`config.mk`:
```
export PLATFORM = asap7
export DESIGN_NAME = uart_rx_core
export DESIGN_NICKNAME = d
export VERILOG_FILES = /design/src/rtl/uart_rx_core_pkg.sv /design/src/rtl/uart_rx_core_sync_2ff.sv /design/src/rtl/uart_rx_core.sv
export SDC_FILE = /design/constraint.sdc
export NUM_CORES = 1
export LEC_CHECK = 0
export BUFFER_PORTS_ARGS = -buffer_cell BUFx4_ASAP7_75t_R
export CAP_MARGIN = 25
export CORE_MARGIN = 1
export CORE_UTILIZATION = 60
export CORNER = TC
export DETAILED_ROUTE_END_ITERATION = 10
export MAX_ROUTING_LAYER = M5
export PLACE_DENSITY_LB_ADDON = 0.25
export SKIP_CTS_REPAIR_TIMING = 1
export SLEW_MARGIN = 0
export SYNTH_ARGS = -nofsm -noshare
export SYNTH_HDL_FRONTEND = slang
export SYNTH_SLANG_ARGS = --single-unit
```
`constraint.sdc`:
```
# times in ps, capacitances in fF
create_clock -name clk -period 780 [get_ports clk]
set_clock_uncertainty 10 [all_clocks]
set_input_delay 39 -clock clk [delete_from_list [all_inputs] [get_ports clk]]
set_output_delay 39 -clock clk [all_outputs]
set_load 0.5 [all_outputs]
```
`src/rtl/uart_rx_core_pkg.sv`:
```
// Shared UART definitions: FSM encodings, default bit timing and the parity helper
// used by both the receiver and the transmitter.
package uart_rx_core_pkg;

  typedef enum logic [2:0] {
    ST_IDLE   = 3'd0,
    ST_START  = 3'd1,
    ST_DATA   = 3'd2,
    ST_STOP   = 3'd3,
    ST_PARITY = 3'd4
  } uart_state_e;

  localparam int UART_CLKS_PER_BIT = 16;
  localparam int UART_DATA_BITS    = 8;

  // Even parity: data bits plus parity bit must XOR to zero; returns 1 on mismatch.
  function automatic logic even_parity_err(input logic [7:0] data, input logic par_bit);
    return ^{data, par_bit};
  endfunction

endpackage

```
`src/rtl/uart_rx_core_sync_2ff.sv`:
```
// Generic two-flop synchroniser with a configurable reset value; shared with the
// transmitter's CTS input.
module sync_2ff #(
  parameter logic RST_VAL = 1'b1
) (
  input  logic clk,
  input  logic rst,
  input  logic d,
  output logic q
);

  logic meta_r;
  logic sync_r;

  // Two-stage capture of the asynchronous input.
  always_ff @(posedge clk or negedge rst) begin
    if (!rst) begin
      meta_r <= RST_VAL;
      sync_r <= RST_VAL;
    end else begin
      meta_r <= d;
      sync_r <= meta_r;
    end
  end

  assign q = sync_r;

endmodule

```
`src/rtl/uart_rx_core.sv`:
```
// UART receiver: 8N1 deserialiser with a one-entry valid/ready holding register.
// Define UART_RX_PARITY_EN to add an even parity bit and the parity_err pulse.
module uart_rx_core
  import uart_rx_core_pkg::*;
#(
  parameter int CLKS_PER_BIT = UART_CLKS_PER_BIT,
  parameter int DATA_BITS    = UART_DATA_BITS
) (
  input  logic                 clk,
  input  logic                 rst,
  input  logic                 rxd,
  output logic [DATA_BITS-1:0] rx_data,
  output logic                 rx_valid,
  input  logic                 rx_ready,
  output logic                 frame_err,
  output logic                 overrun,
`ifdef UART_RX_PARITY_EN
  output logic                 parity_err,
`endif
  output logic                 busy
);

  localparam int CNT_W = $clog2(CLKS_PER_BIT);
  localparam int BIT_W = $clog2(DATA_BITS);
  localparam logic [CNT_W-1:0] CNT_ZERO = {CNT_W{1'b0}};
  localparam logic [CNT_W-1:0] CNT_MID  = CNT_W'(CLKS_PER_BIT / 2 - 1);
  localparam logic [CNT_W-1:0] CNT_LAST = CNT_W'(CLKS_PER_BIT - 1);
  localparam logic [BIT_W-1:0] BIT_ZERO = {BIT_W{1'b0}};
  localparam logic [BIT_W-1:0] BIT_LAST = BIT_W'(DATA_BITS - 1);

  logic                 rxd_s;
  uart_state_e          state_r, state_nxt_s;
  logic [CNT_W-1:0]     cnt_r, cnt_nxt_s;
  logic [BIT_W-1:0]     bit_r, bit_nxt_s;
  logic                 brk_r, brk_nxt_s;
  logic                 shift_en_s, done_s, ferr_s;
  logic [DATA_BITS-1:0] shift_r;
  logic [DATA_BITS-1:0] rx_data_r;
  logic                 rx_valid_r, frame_err_r, overrun_r, busy_r;
`ifdef UART_RX_PARITY_EN
  logic                 par_smp_s, par_bit_r, parity_err_r;
`endif

  sync_2ff #(.RST_VAL(1'b1)) u_sync (
    .clk (clk),
    .rst (rst),
    .d   (rxd),
    .q   (rxd_s)
  );

  // FSM state and bit-timing counters.
  always_ff @(posedge clk or negedge rst) begin
    if (!rst) begin
      state_r <= ST_IDLE;
      cnt_r   <= CNT_ZERO;
      bit_r   <= BIT_ZERO;
      brk_r   <= 1'b0;
    end else begin
      state_r <= state_nxt_s;
      cnt_r   <= cnt_nxt_s;
      bit_r   <= bit_nxt_s;
      brk_r   <= brk_nxt_s;
    end
  end

  // Next-state logic and per-cycle strobes for the datapath.
  always_comb begin
    state_nxt_s = state_r;
    cnt_nxt_s   = (cnt_r == CNT_LAST) ? CNT_ZERO : cnt_r + CNT_W'(1);
    bit_nxt_s   = bit_r;
    brk_nxt_s   = brk_r;
    shift_en_s  = 1'b0;
    done_s      = 1'b0;
    ferr_s      = 1'b0;
`ifdef UART_RX_PARITY_EN
    par_smp_s   = 1'b0;
`endif
    case (state_r)
      ST_IDLE: begin
        cnt_nxt_s = CNT_ZERO;
        bit_nxt_s = BIT_ZERO;
        brk_nxt_s = 1'b0;
        if (!rxd_s) state_nxt_s = ST_START;
        else        state_nxt_s = ST_IDLE;
      end
      ST_START: begin
        if (cnt_r == CNT_MID) begin
          cnt_nxt_s = CNT_ZERO;
          if (!rxd_s) state_nxt_s = ST_DATA;
          else        state_nxt_s = ST_IDLE;
        end else begin
          state_nxt_s = ST_START;
        end
      end
      ST_DATA: begin
        if (cnt_r == CNT_LAST) begin
          shift_en_s = 1'b1;
          if (bit_r == BIT_LAST) begin
            bit_nxt_s = BIT_ZERO;
`ifdef UART_RX_PARITY_EN
            state_nxt_s = ST_PARITY;
`else
            state_nxt_s = ST_STOP;
`endif
          end else begin
            bit_nxt_s = bit_r + BIT_W'(1);
          end
        end else begin
          state_nxt_s = ST_DATA;
        end
      end
`ifdef UART_RX_PARITY_EN
      ST_PARITY: begin
        if (cnt_r == CNT_LAST) begin
          par_smp_s   = 1'b1;
          state_nxt_s = ST_STOP;
        end else begin
          state_nxt_s = ST_PARITY;
        end
      end
`endif
      ST_STOP: begin
        // After a bad stop bit, hold here until the line idles so a break cannot restart.
        if (brk_r) begin
          if (rxd_s) state_nxt_s = ST_IDLE;
          else       state_nxt_s = ST_STOP;
        end else if (cnt_r == CNT_LAST) begin
          if (rxd_s) begin
            done_s      = 1'b1;
            state_nxt_s = ST_IDLE;
          end else begin
            ferr_s    = 1'b1;
            brk_nxt_s = 1'b1;
          end
        end else begin
          state_nxt_s = ST_STOP;
        end
      end
      default: begin
        state_nxt_s = ST_IDLE;
        cnt_nxt_s   = CNT_ZERO;
      end
    endcase
  end

  // LSB-first shift register and sampled parity bit.
  always_ff @(posedge clk or negedge rst) begin
    if (!rst) begin
      shift_r <= {DATA_BITS{1'b0}};
`ifdef UART_RX_PARITY_EN
      par_bit_r <= 1'b0;
`endif
    end else begin
      if (shift_en_s) shift_r <= {rxd_s, shift_r[DATA_BITS-1:1]};
      else            shift_r <= shift_r;
`ifdef UART_RX_PARITY_EN
      if (par_smp_s) par_bit_r <= rxd_s;
      else           par_bit_r <= par_bit_r;
`endif
    end
  end

  // Holding register, handshake and status pulses.
  always_ff @(posedge clk or negedge rst) begin
    if (!rst) begin
      rx_data_r    <= {DATA_BITS{1'b0}};
      rx_valid_r   <= 1'b0;
      frame_err_r  <= 1'b0;
      overrun_r    <= 1'b0;
      busy_r       <= 1'b0;
`ifdef UART_RX_PARITY_EN
      parity_err_r <= 1'b0;
`endif
    end else begin
      frame_err_r <= ferr_s;
      overrun_r   <= done_s && rx_valid_r && !rx_ready;
      busy_r      <= (state_nxt_s != ST_IDLE);
`ifdef UART_RX_PARITY_EN
      parity_err_r <= done_s && even_parity_err(8'(shift_r), par_bit_r);
`endif
      if (done_s && (!rx_valid_r || rx_ready)) begin
        rx_data_r  <= shift_r;
        rx_valid_r <= 1'b1;
      end else if (rx_valid_r && rx_ready) begin
        rx_valid_r <= 1'b0;
      end else begin
        rx_valid_r <= rx_valid_r;
      end
    end
  end

  assign rx_data    = rx_data_r;
  assign rx_valid   = rx_valid_r;
  assign frame_err  = frame_err_r;
  assign overrun    = overrun_r;
  assign busy       = busy_r;
`ifdef UART_RX_PARITY_EN
  assign parity_err = parity_err_r;
`endif

endmodule

```
Yosys cells after proc, flatten, opt, wreduce, memory -nomap -nowiden. Cells that the tools add are included.

Register bits: 33. Bits in latches: 0. Memory bits (writable): 0. ROM bits: 0. Input port bits: 4. Output and inout port bits: 12. Word-level logic and storage cells: 65. Memories kept: 0.

$add $sub $neg: 2. $mul: 0. Div/mod/pow operators: 0. $lt $le $gt $ge: 0. Equality and inequality tests: 7. Shifts and indexed selects: 0. Muxes and demuxes: 30. Bitwise operators: 0. Reductions and logical operators: 14.

Operators by type and width (number): two-way mux 3 bit (8); two-way mux 1 bit (14); one-hot mux 3 bit (4 select lines) (1); two-way mux 4 bit (2); one-hot mux 4 bit (2 select lines) (1); equality test 3 x 2 -> 1 bit (second input constant) (2); one-hot mux 3 bit (2 select lines) (1); nonzero test 2 bit (3); adder 4 x 1 -> 4 bit (second input constant) (1); equality test 4 x 3 -> 1 bit (second input constant) (1); equality test 4 bit (second input constant) (1); logical AND 1 bit (4); two-way mux 2 bit (2); adder 3 x 1 -> 3 bit (second input constant) (1); equality test 3 x 1 -> 1 bit (second input constant) (1); equality test 3 bit (second input constant) (1); zero test 3 bit (1); nonzero test 3 bit (1); zero test 1 bit (2); inequality test 2 bit (second input constant) (1); one-hot mux 1 bit (2 select lines) (1); AND reduction 2 bit (1); OR reduction 2 bit (1); logical OR 1 bit (1).

Logic depth before layout (Yosys ltp). Gate-level depths: netlist of the first run.

Word-level depth: 6. Depth in mapped cells: 6.

Cells and area by module. Synthesis of the first run repeated with hierarchy kept, for this count alone.

Cell total of the unflattened synthesis: 139. Area, all modules: 21.826 um^2.

Modules (own cells, without submodules): uart_rx_core (times used 1, cells an instance 134, area an instance 20.879 um^2, seq. area each 11.372 um^2); sync_2ff (times used 1, cells an instance 5, area an instance 0.948 um^2, seq. area each 0.758 um^2).

Worst setup path after synthesis of the first run. No wires, ideal clock.

Path kind: register to register. From: register cnt_r[0]. To: register rx_data_r[0], in the netlist rx_data[0]. Setup time: 25.1 ps. Arrival: 241.9 ps. Required time: 744.9 ps. Slack: 503.0 ps. Stages on the path, launching flop included: 5. Period minus slack after synthesis: 277.0 ps. Cells stage by stage: DFFASRHQNx1 -> OR4x2 -> OR5x2 -> AND2x2 -> AOI21x1.

Longest elaborated chain between the ends: 5.

RTL lines: start, declared (RTL line uart_rx_core.sv:33) `logic [CNT_W-1:0] cnt_r, cnt_nxt_s;`; start signal, assigned (RTL line uart_rx_core.sv:60) `cnt_r <= cnt_nxt_s;`; equality test 4 bit (RTL line uart_rx_core.sv:127) `end else if (cnt_r == CNT_LAST) begin`; two-way mux 1 bit (RTL line uart_rx_core.sv:127); two-way mux 1 bit (RTL line uart_rx_core.sv:124) `if (brk_r) begin`; two-way mux 1 bit (RTL line uart_rx_core.sv:78) `case (state_r)`; logical AND 1 bit (RTL line uart_rx_core.sv:181) `if (done_s && (!rx_valid_r || rx_ready)) begin`; end signal, assigned (RTL line uart_rx_core.sv:166) `rx_data_r <= {DATA_BITS{1'b0}};`; end signal, assigned (RTL line uart_rx_core.sv:182) `rx_data_r <= shift_r;`; end, declared (RTL line uart_rx_core.sv:38) `logic [DATA_BITS-1:0] rx_data_r;`.

No other way between the ends. A chain may end at the register's enable or synchronous reset.

Worst setup path in the final report of the first run. Same ends and word-level chain as after synthesis.

==> results.py, run 1 <==
metrics = {
    "clock_tree": {
        "clk_latency_ps": 52,
        "numCtsBuffers": 5,
        "htreeDepth": 2,
        "clkSinkCount": 32,
        "cts_tree": "done",
        "cts_buffer_depth": 2,
        "root_buffer": "BUFx2",
        "clkTransAtPathRegs_ps": 31,
    },
    "logic_synthesis": {
        "synth.distinct_cells": 25,
        "synth-seq-cells": 32,
        "synth_warnings": 1,
        "synth_area_leaders": "DFFASRHQNx1 (57%), AOI21x1 (8.8%), AND2x2 (8.2%), INVx1 (4.3%), AO21x1 (2.9%)",
        "syn_area_um2": 21.3,
        "yosysMostFrequentCell": "DFFASRHQNx1",
        "synth_top_cell_by_area": "DFFASRHQNx1",
        "synthArstFlopShare_pct": 100,
        "synth.avg_cell_area_um2": 0.157,
        "ys_seq_area_share_pct": 56.9,
        "netlist_top_cells_count": "DFFASRHQNx1 (32), INVx1 (21), AND2x2 (20)",
        "synth_top_area_share_pct": 56.9,
        "yosys_most_used_dff": "DFFASRHQNx1",
        "synthCells": 136,
    },
    "sta": {
        "drv_slew": 0,
        "rsz0062_at_grt": "no",
        "period_share_pct": 37.7,
        "setup_slack_ps": 486,
        "period_minus_slack_ps": 294,
        "fmax_mhz": 3400,
        "final-hold-violation-count": 0,
        "slew_headroom_pct": 74.4,
        "tightest_slew_ps": 82.0,
        "setup_viol": 0,
        "final.setup.tns_ps": 0,
    },
    "worst_setup_path": {
        "slowest_stage": "DFFASRHQNx1",
        "r2r_cells": 4,
        "worstPathCellList": "OR4x2, OR5x2, AND2x2, AOI21x1",
        "crit_path_end_kind": "register",
        "max_stage_delay_ps": 86,
        "worstPathMaxFanout": 8,
        "crit_path_start_kind": "register",
        "reg2reg_slack_ps": 486,
        "critical_path_class": "register to register",
        "reg2reg_from": "cnt_r[0]",
        "worst_ep_arrival_time_ps": 317,
        "crit_required_ps": 802,
        "timing.rr.end": "rx_data[0]",
    },
    "power_and_ir_drop": {
        "p_sw_mw": 0.0643,
        "p_clk_share_pct": 15.8,
        "leakage_nw": 18.3,
        "p_comb_share_pct": 34.8,
        "powerDensity_nw_per_um2": 7060,
        "internal_power_mw": 0.121,
        "irDropWorstVdd_mv": 5.46,
        "sw_frac_of_total_pct": 34.8,
        "p_seq_share_pct": 49.5,
    },
    "worst_hold_path": {
        "hold_start": "rx_ready",
        "min_path_cells": 3,
        "min_path_type": "input pin to register",
        "hold_end": "rx_valid",
    },
    "outcome": {
        "status": "finished, final reports clean",
    },
    "drt": {
        "route.detailed.drc": 0,
        "avgViaCountPerCell": 5.78,
        "num_vias": 1346,
        "drtIter0Drc": 52,
        "wl_um": 334,
        "drtPass1Iterations": 2,
        "routedWlPerCell_um": 1.43,
        "antenna_left": 0,
    },
    "floorplanning": {
        "start_util_pct": 63.9,
        "core_um2": 33.4,
        "die_h_um": 7.96,
        "die_area_um2": 63.4,
        "rows": 21,
        "pin_count": 16,
        "die_x_um": 7.96,
    },
    "place": {
        "place_hpwl_um": 244,
        "place_inst": 220,
        "place_area_um2": 25.1,
        "portBuffers": 15,
        "gp_congestion": 0.485,
        "dp_slack_ps": 487,
    },
    "global_route": {
        "gr-usage-all-layers_pct": 9.60,
        "grt_pass1_vias": 1274,
        "grt_max_degree": 33,
        "grt-ovfl-total": 0,
        "grt_first_pass_wirelength_um": 567,
    },
    "final_layout": {
        "finalNetCount": 194,
        "n_fill_cell": 160,
        "area_growth_pct": 22.9,
        "multi_input_area_um2": 7.92,
        "n_antenna_cell": 0,
        "final_area_um2": 26.2,
        "layout-drive-gt1-share_pct": 32.5,
        "regArea_um2": 12.1,
        "layoutNonFillerInstCount": 233,
    },
    "job": {
        "cap_violations": 0,
    },
}
## power by group through the flow
stage          sequential [mW]  combinational (mW)  clock (mW)
2_1_floorplan           0.0874              0.0520           0
3_3_place_gp            0.0923              0.0622           0
3_5_place_dp            0.0928              0.0637           0
4_1_cts                 0.0913              0.0641      0.0295
5_1_grt                 0.0930              0.0677      0.0308
6_report                0.0915              0.0644      0.0292
## flip-flops by register name (all words and copies together) (netlist names)
| signal | cells |
|---|---|
| bit_r | 3 |
| u_sync.q | 1 |
| busy | 1 |
| shift_r | 8 |
| frame_err | 1 |
| rx_data | 8 |
| cnt_r | 4 |
| brk_r | 1 |
| overrun | 1 |
| rx_valid | 1 |
| u_sync.meta_r | 1 |
| state_r | 2 |
## placed cells by master, fill, tap and decap left out, types with 2 or more instances in the layout
master	instances
DFFASRHQNx1	32
TIEHIx1	32
INVx1	21
AND2x2	20
AOI21x1	16
BUFx4	15
BUFx2	10
AO21x1	7
OR2x2	5
OR3x1	4
NOR2x1	3
AO32x1	3
AND3x1	3
NAND2x1	3
OR4x2	2
OA211x2	2
AND4x1	2
INVx4	2
## worst max path at each step
stage,from,slack [ps],endpoint
6_report,cnt_r[0],486,rx_data[0]
5_1_grt,cnt_r[0],479,rx_data[3]
4_1_cts,cnt_r[0],487,rx_data[0]
3_5_place_dp,cnt_r[0],487,rx_data[5]
3_3_place_gp,cnt_r[0],492,rx_data[6]
2_1_floorplan,cnt_r[0],503,rx_data[0]
## final cells by class
cell class	instances	area share (%)
Clock inverter	2	0.668
Timing Repair Buffer	20	7.23
Multi-Input combinational cell	78	30.2
Inverter	21	3.51
Sequential cell	32	46.3
Clock buffer	6	2.06
Tap cell	42	4.67
Tie cell	32	5.34
## kinds of logic (layout without fill, tap and decap cells)
kind of cell | count (synthesis) | count (layout) | synth area share [%]
simple gates | 46 | 46 | 20.2
flops | 32 | 32 | 56.9
xor+xnor | 2 | 2 | 1.50
other cells | 1 | 32 | 0.205
compound gates | 30 | 30 | 15.4
buf+inv | 25 | 49 | 5.75
## per-stage QoR
stage                     power, mW  util (%)  hold WS [ps]
after floorplan               0.139         -          2.33
after global placement        0.155      75.3          37.7
after detailed placement      0.156      75.3          38.6
after CTS                     0.185      77.4         -22.0
after global routing          0.191      78.5          2.35
final                         0.185      78.5          5.92
## per-layer routing
layer	vias up	global-route usage (%)	wire length [um]
M2	753	16.1	118
M6	0	-	0
M3	64	14.2	171
M5	0	2.69	9
M1	517	-	-
M7	-	-	0
M4	12	3.35	36
## worst max-delay path: cells and delay by family, from the launching register on
kind | cells | cell delay [ps]
AO/OA/AOI/OAI | 1 | 12
flip-flops | 1 | 86
AND/OR/NAND/NOR | 3 | 167
No activity file was read; power rests on OpenSTA's default activity.
==> inputs of run 2 (changes only) <==
ABC_AREA = 1   (was default)
CORE_UTILIZATION = 59   (was 60)
clock period = 290 ps   (was 780 ps; I/O delays follow)
==> results.py, run 2 <==
metrics = {
    "sta": {
        "slew_headroom_pct": 54.0,
        "setup_slack_ps": 31.1,
        "final.setup.tns_ps": 0,
        "drv_slew": 0,
        "period_minus_slack_ps": 259,
        "period_share_pct": 89.3,
        "tightest_slew_ps": 147,
        "final-hold-violation-count": 0,
        "setup_viol": 0,
        "rsz0062_at_grt": "no",
        "fmax_mhz": 3860,
    },
    "final_layout": {
        "finalNetCount": 223,
        "n_antenna_cell": 0,
        "final_cell_mix": "INVx1 (32), DFFASRHQNx1 (32), TIEHIx1 (32)",
        "multi_input_area_um2": 9.80,
        "layout-drive-gt1-share_pct": 20.9,
        "layoutNonFillerInstCount": 266,
        "regArea_um2": 12.1,
        "fin_util_pct": 74.4,
        "area_growth_pct": 21.9,
        "n_fill_cell": 194,
    },
    "clock_tree": {
        "numCtsBuffers": 5,
        "clkSinkCount": 32,
        "clkTransAtPathRegs_ps": 29,
        "clk_latency_ps": 50,
        "cts_tree": "done",
        "htreeDepth": 2,
        "root_buffer": "BUFx2",
        "cts_buffer_depth": 2,
    },
    "logic_synthesis": {
        "synth_area_leaders": "DFFASRHQNx1 (51%), NAND2x1 (7.7%), NAND3x1 (6.7%), INVx1 (5.8%), NOR2x1 (5.5%)",
        "synth_comb_area_leader": "simple AND/OR/NAND/NOR gates",
        "synth_warnings": 1,
        "netlist_top_cells_count": "DFFASRHQNx1 (32), INVx1 (32), NAND2x1 (21)",
        "synth_top_area_share_pct": 50.7,
        "synthCells": 160,
        "synth_top_cell_by_area": "DFFASRHQNx1",
        "syn_area_um2": 23.9,
        "synthAdderAreaFrac_pct": 0,
        "yosys_most_used_dff": "DFFASRHQNx1",
        "synth-seq-cells": 32,
        "synthArstFlopShare_pct": 100,
        "synth_compound_area_share_pct": 11.7,
        "synth_xor_xnor_area_share_pct": 1.34,
        "synth.avg_cell_area_um2": 0.150,
        "synth.distinct_cells": 23,
        "ys_seq_area_share_pct": 50.7,
        "synthSimpleGateAreaFrac_pct": 27.9,
    },
    "global_route": {
        "grt_pass1_vias": 1399,
        "grt_max_degree": 33,
        "grt-ovfl-total": 0,
        "grt_first_pass_wirelength_um": 585,
        "gr-usage-all-layers_pct": 8.90,
    },
    "floorplanning": {
        "die_x_um": 8.37,
        "core_um2": 39.2,
        "die_h_um": 8.37,
        "pin_count": 16,
        "rows": 23,
        "die_area_um2": 70.0,
        "start_util_pct": 61.0,
    },
    "drt": {
        "drtIter0Drc": 17,
        "antenna_left": 0,
        "drtPass1Iterations": 2,
        "wl_um": 337,
        "routedWlPerCell_um": 1.27,
        "avgViaCountPerCell": 5.27,
        "route.detailed.drc": 0,
        "num_vias": 1401,
    },
    "worst_setup_path": {
        "worstPathCellList": "NOR2x2, NAND3x1, BUFx3, NOR2x1, AO21x1",
        "slowest_stage": "DFFASRHQNx1",
        "reg2reg_slack_ps": 31,
        "crit_required_ps": 327,
        "worstPathMaxFanout": 16,
        "max_stage_delay_ps": 91,
        "critical_path_class": "register to register",
        "r2r_cells": 5,
        "worst_ep_arrival_time_ps": 295,
        "reg2reg_from": "state_r[1]",
        "crit_path_end_kind": "register",
        "timing.rr.end": "shift_r[6]",
        "crit_path_start_kind": "register",
    },
    "place": {
        "place_hpwl_um": 264,
        "portBuffers": 15,
        "place_inst": 252,
        "gp_congestion": 0.534,
        "dp_slack_ps": 34.9,
    },
    "power_and_ir_drop": {
        "total_power_mw": 0.355,
        "powerDensity_nw_per_um2": 12200,
        "leakage_nw": 19.4,
        "irDropWorstVdd_mv": 5.57,
    },
    "worst_hold_path": {
        "min_path_type": "input pin to async pin",
    },
    "job": {
        "cap_violations": 0,
    },
    "outcome": {
        "status": "finished, final reports clean",
    },
}
[run 2: power by group]
group	internal [mW]	switching [mW]
Sequential	0.119	0.0255
Combinational	0.0508	0.0838
Clock	0.0356	0.0410
Total	0.205	0.150
[run 2: worst max-delay path by stage]
stage	to	cells past startpoint	slack [ps]	start
finish	shift_r[6]	5	31	state_r[1]
global route	shift_r[6]	5	22	state_r[1]
detailed placement	shift_r[6]	5	35	state_r[1]
CTS	shift_r[6]	5	32	state_r[1]
floorplan	rx_data[0]	6	62	cnt_r[0]
global placement	shift_r[7]	5	40	state_r[1]
[run 2: final cells by class]
cell class                 instances  share of cell area, %
clock buffer                       8                   2.35
inverter                          35                   5.45
multi-input combinational         89                   33.6
sequential                        32                   41.6
tap                               46                   4.60
tie                               32                   4.80
timing repair buffer              24                   7.65
[run 2: per-stage QoR]
step,instance area (um2),hold WS [ps]
after floorplan,25.3,-22.2
after global placement,28.1,17.1
after detailed placement,28.1,17.1
after CTS,28.7,-42.3
after global routing,29.2,5.66
final,29.2,7.49
[run 2: routing by layer]
metal / global-route usage [%] / share of wire (%) / vias up / routed length, um
M7: - / 0 / - / 0
M6: - / 0 / 0 / 0
M5: 3.18 / 3.9 / 0 / 13
M4: 2.96 / 6.2 / 20 / 21
M3: 13.4 / 53 / 51 / 177
M2: 14.2 / 37 / 760 / 124
M1: - / - / 570 / -
[run 2: logic make-up (layout without fill, tap and decap cells)]
kind of cell              Yosys count  count (layout)
and+or+nand+nor                    61              61
other                               1              32
xor gates and xnor gates            2               2
buffers and inverters              38              67
AOI/OAI and AO/OA                  26              26
DFF                                32              32
[run 2: critical path, delay by kind of cell, from the launching register on]
kind                   cells  cell delay (ps)
DFF                        1               91
and+or+nand+nor            3               80
buffers and inverters      1               46
AOI/OAI and AO/OA          1               23
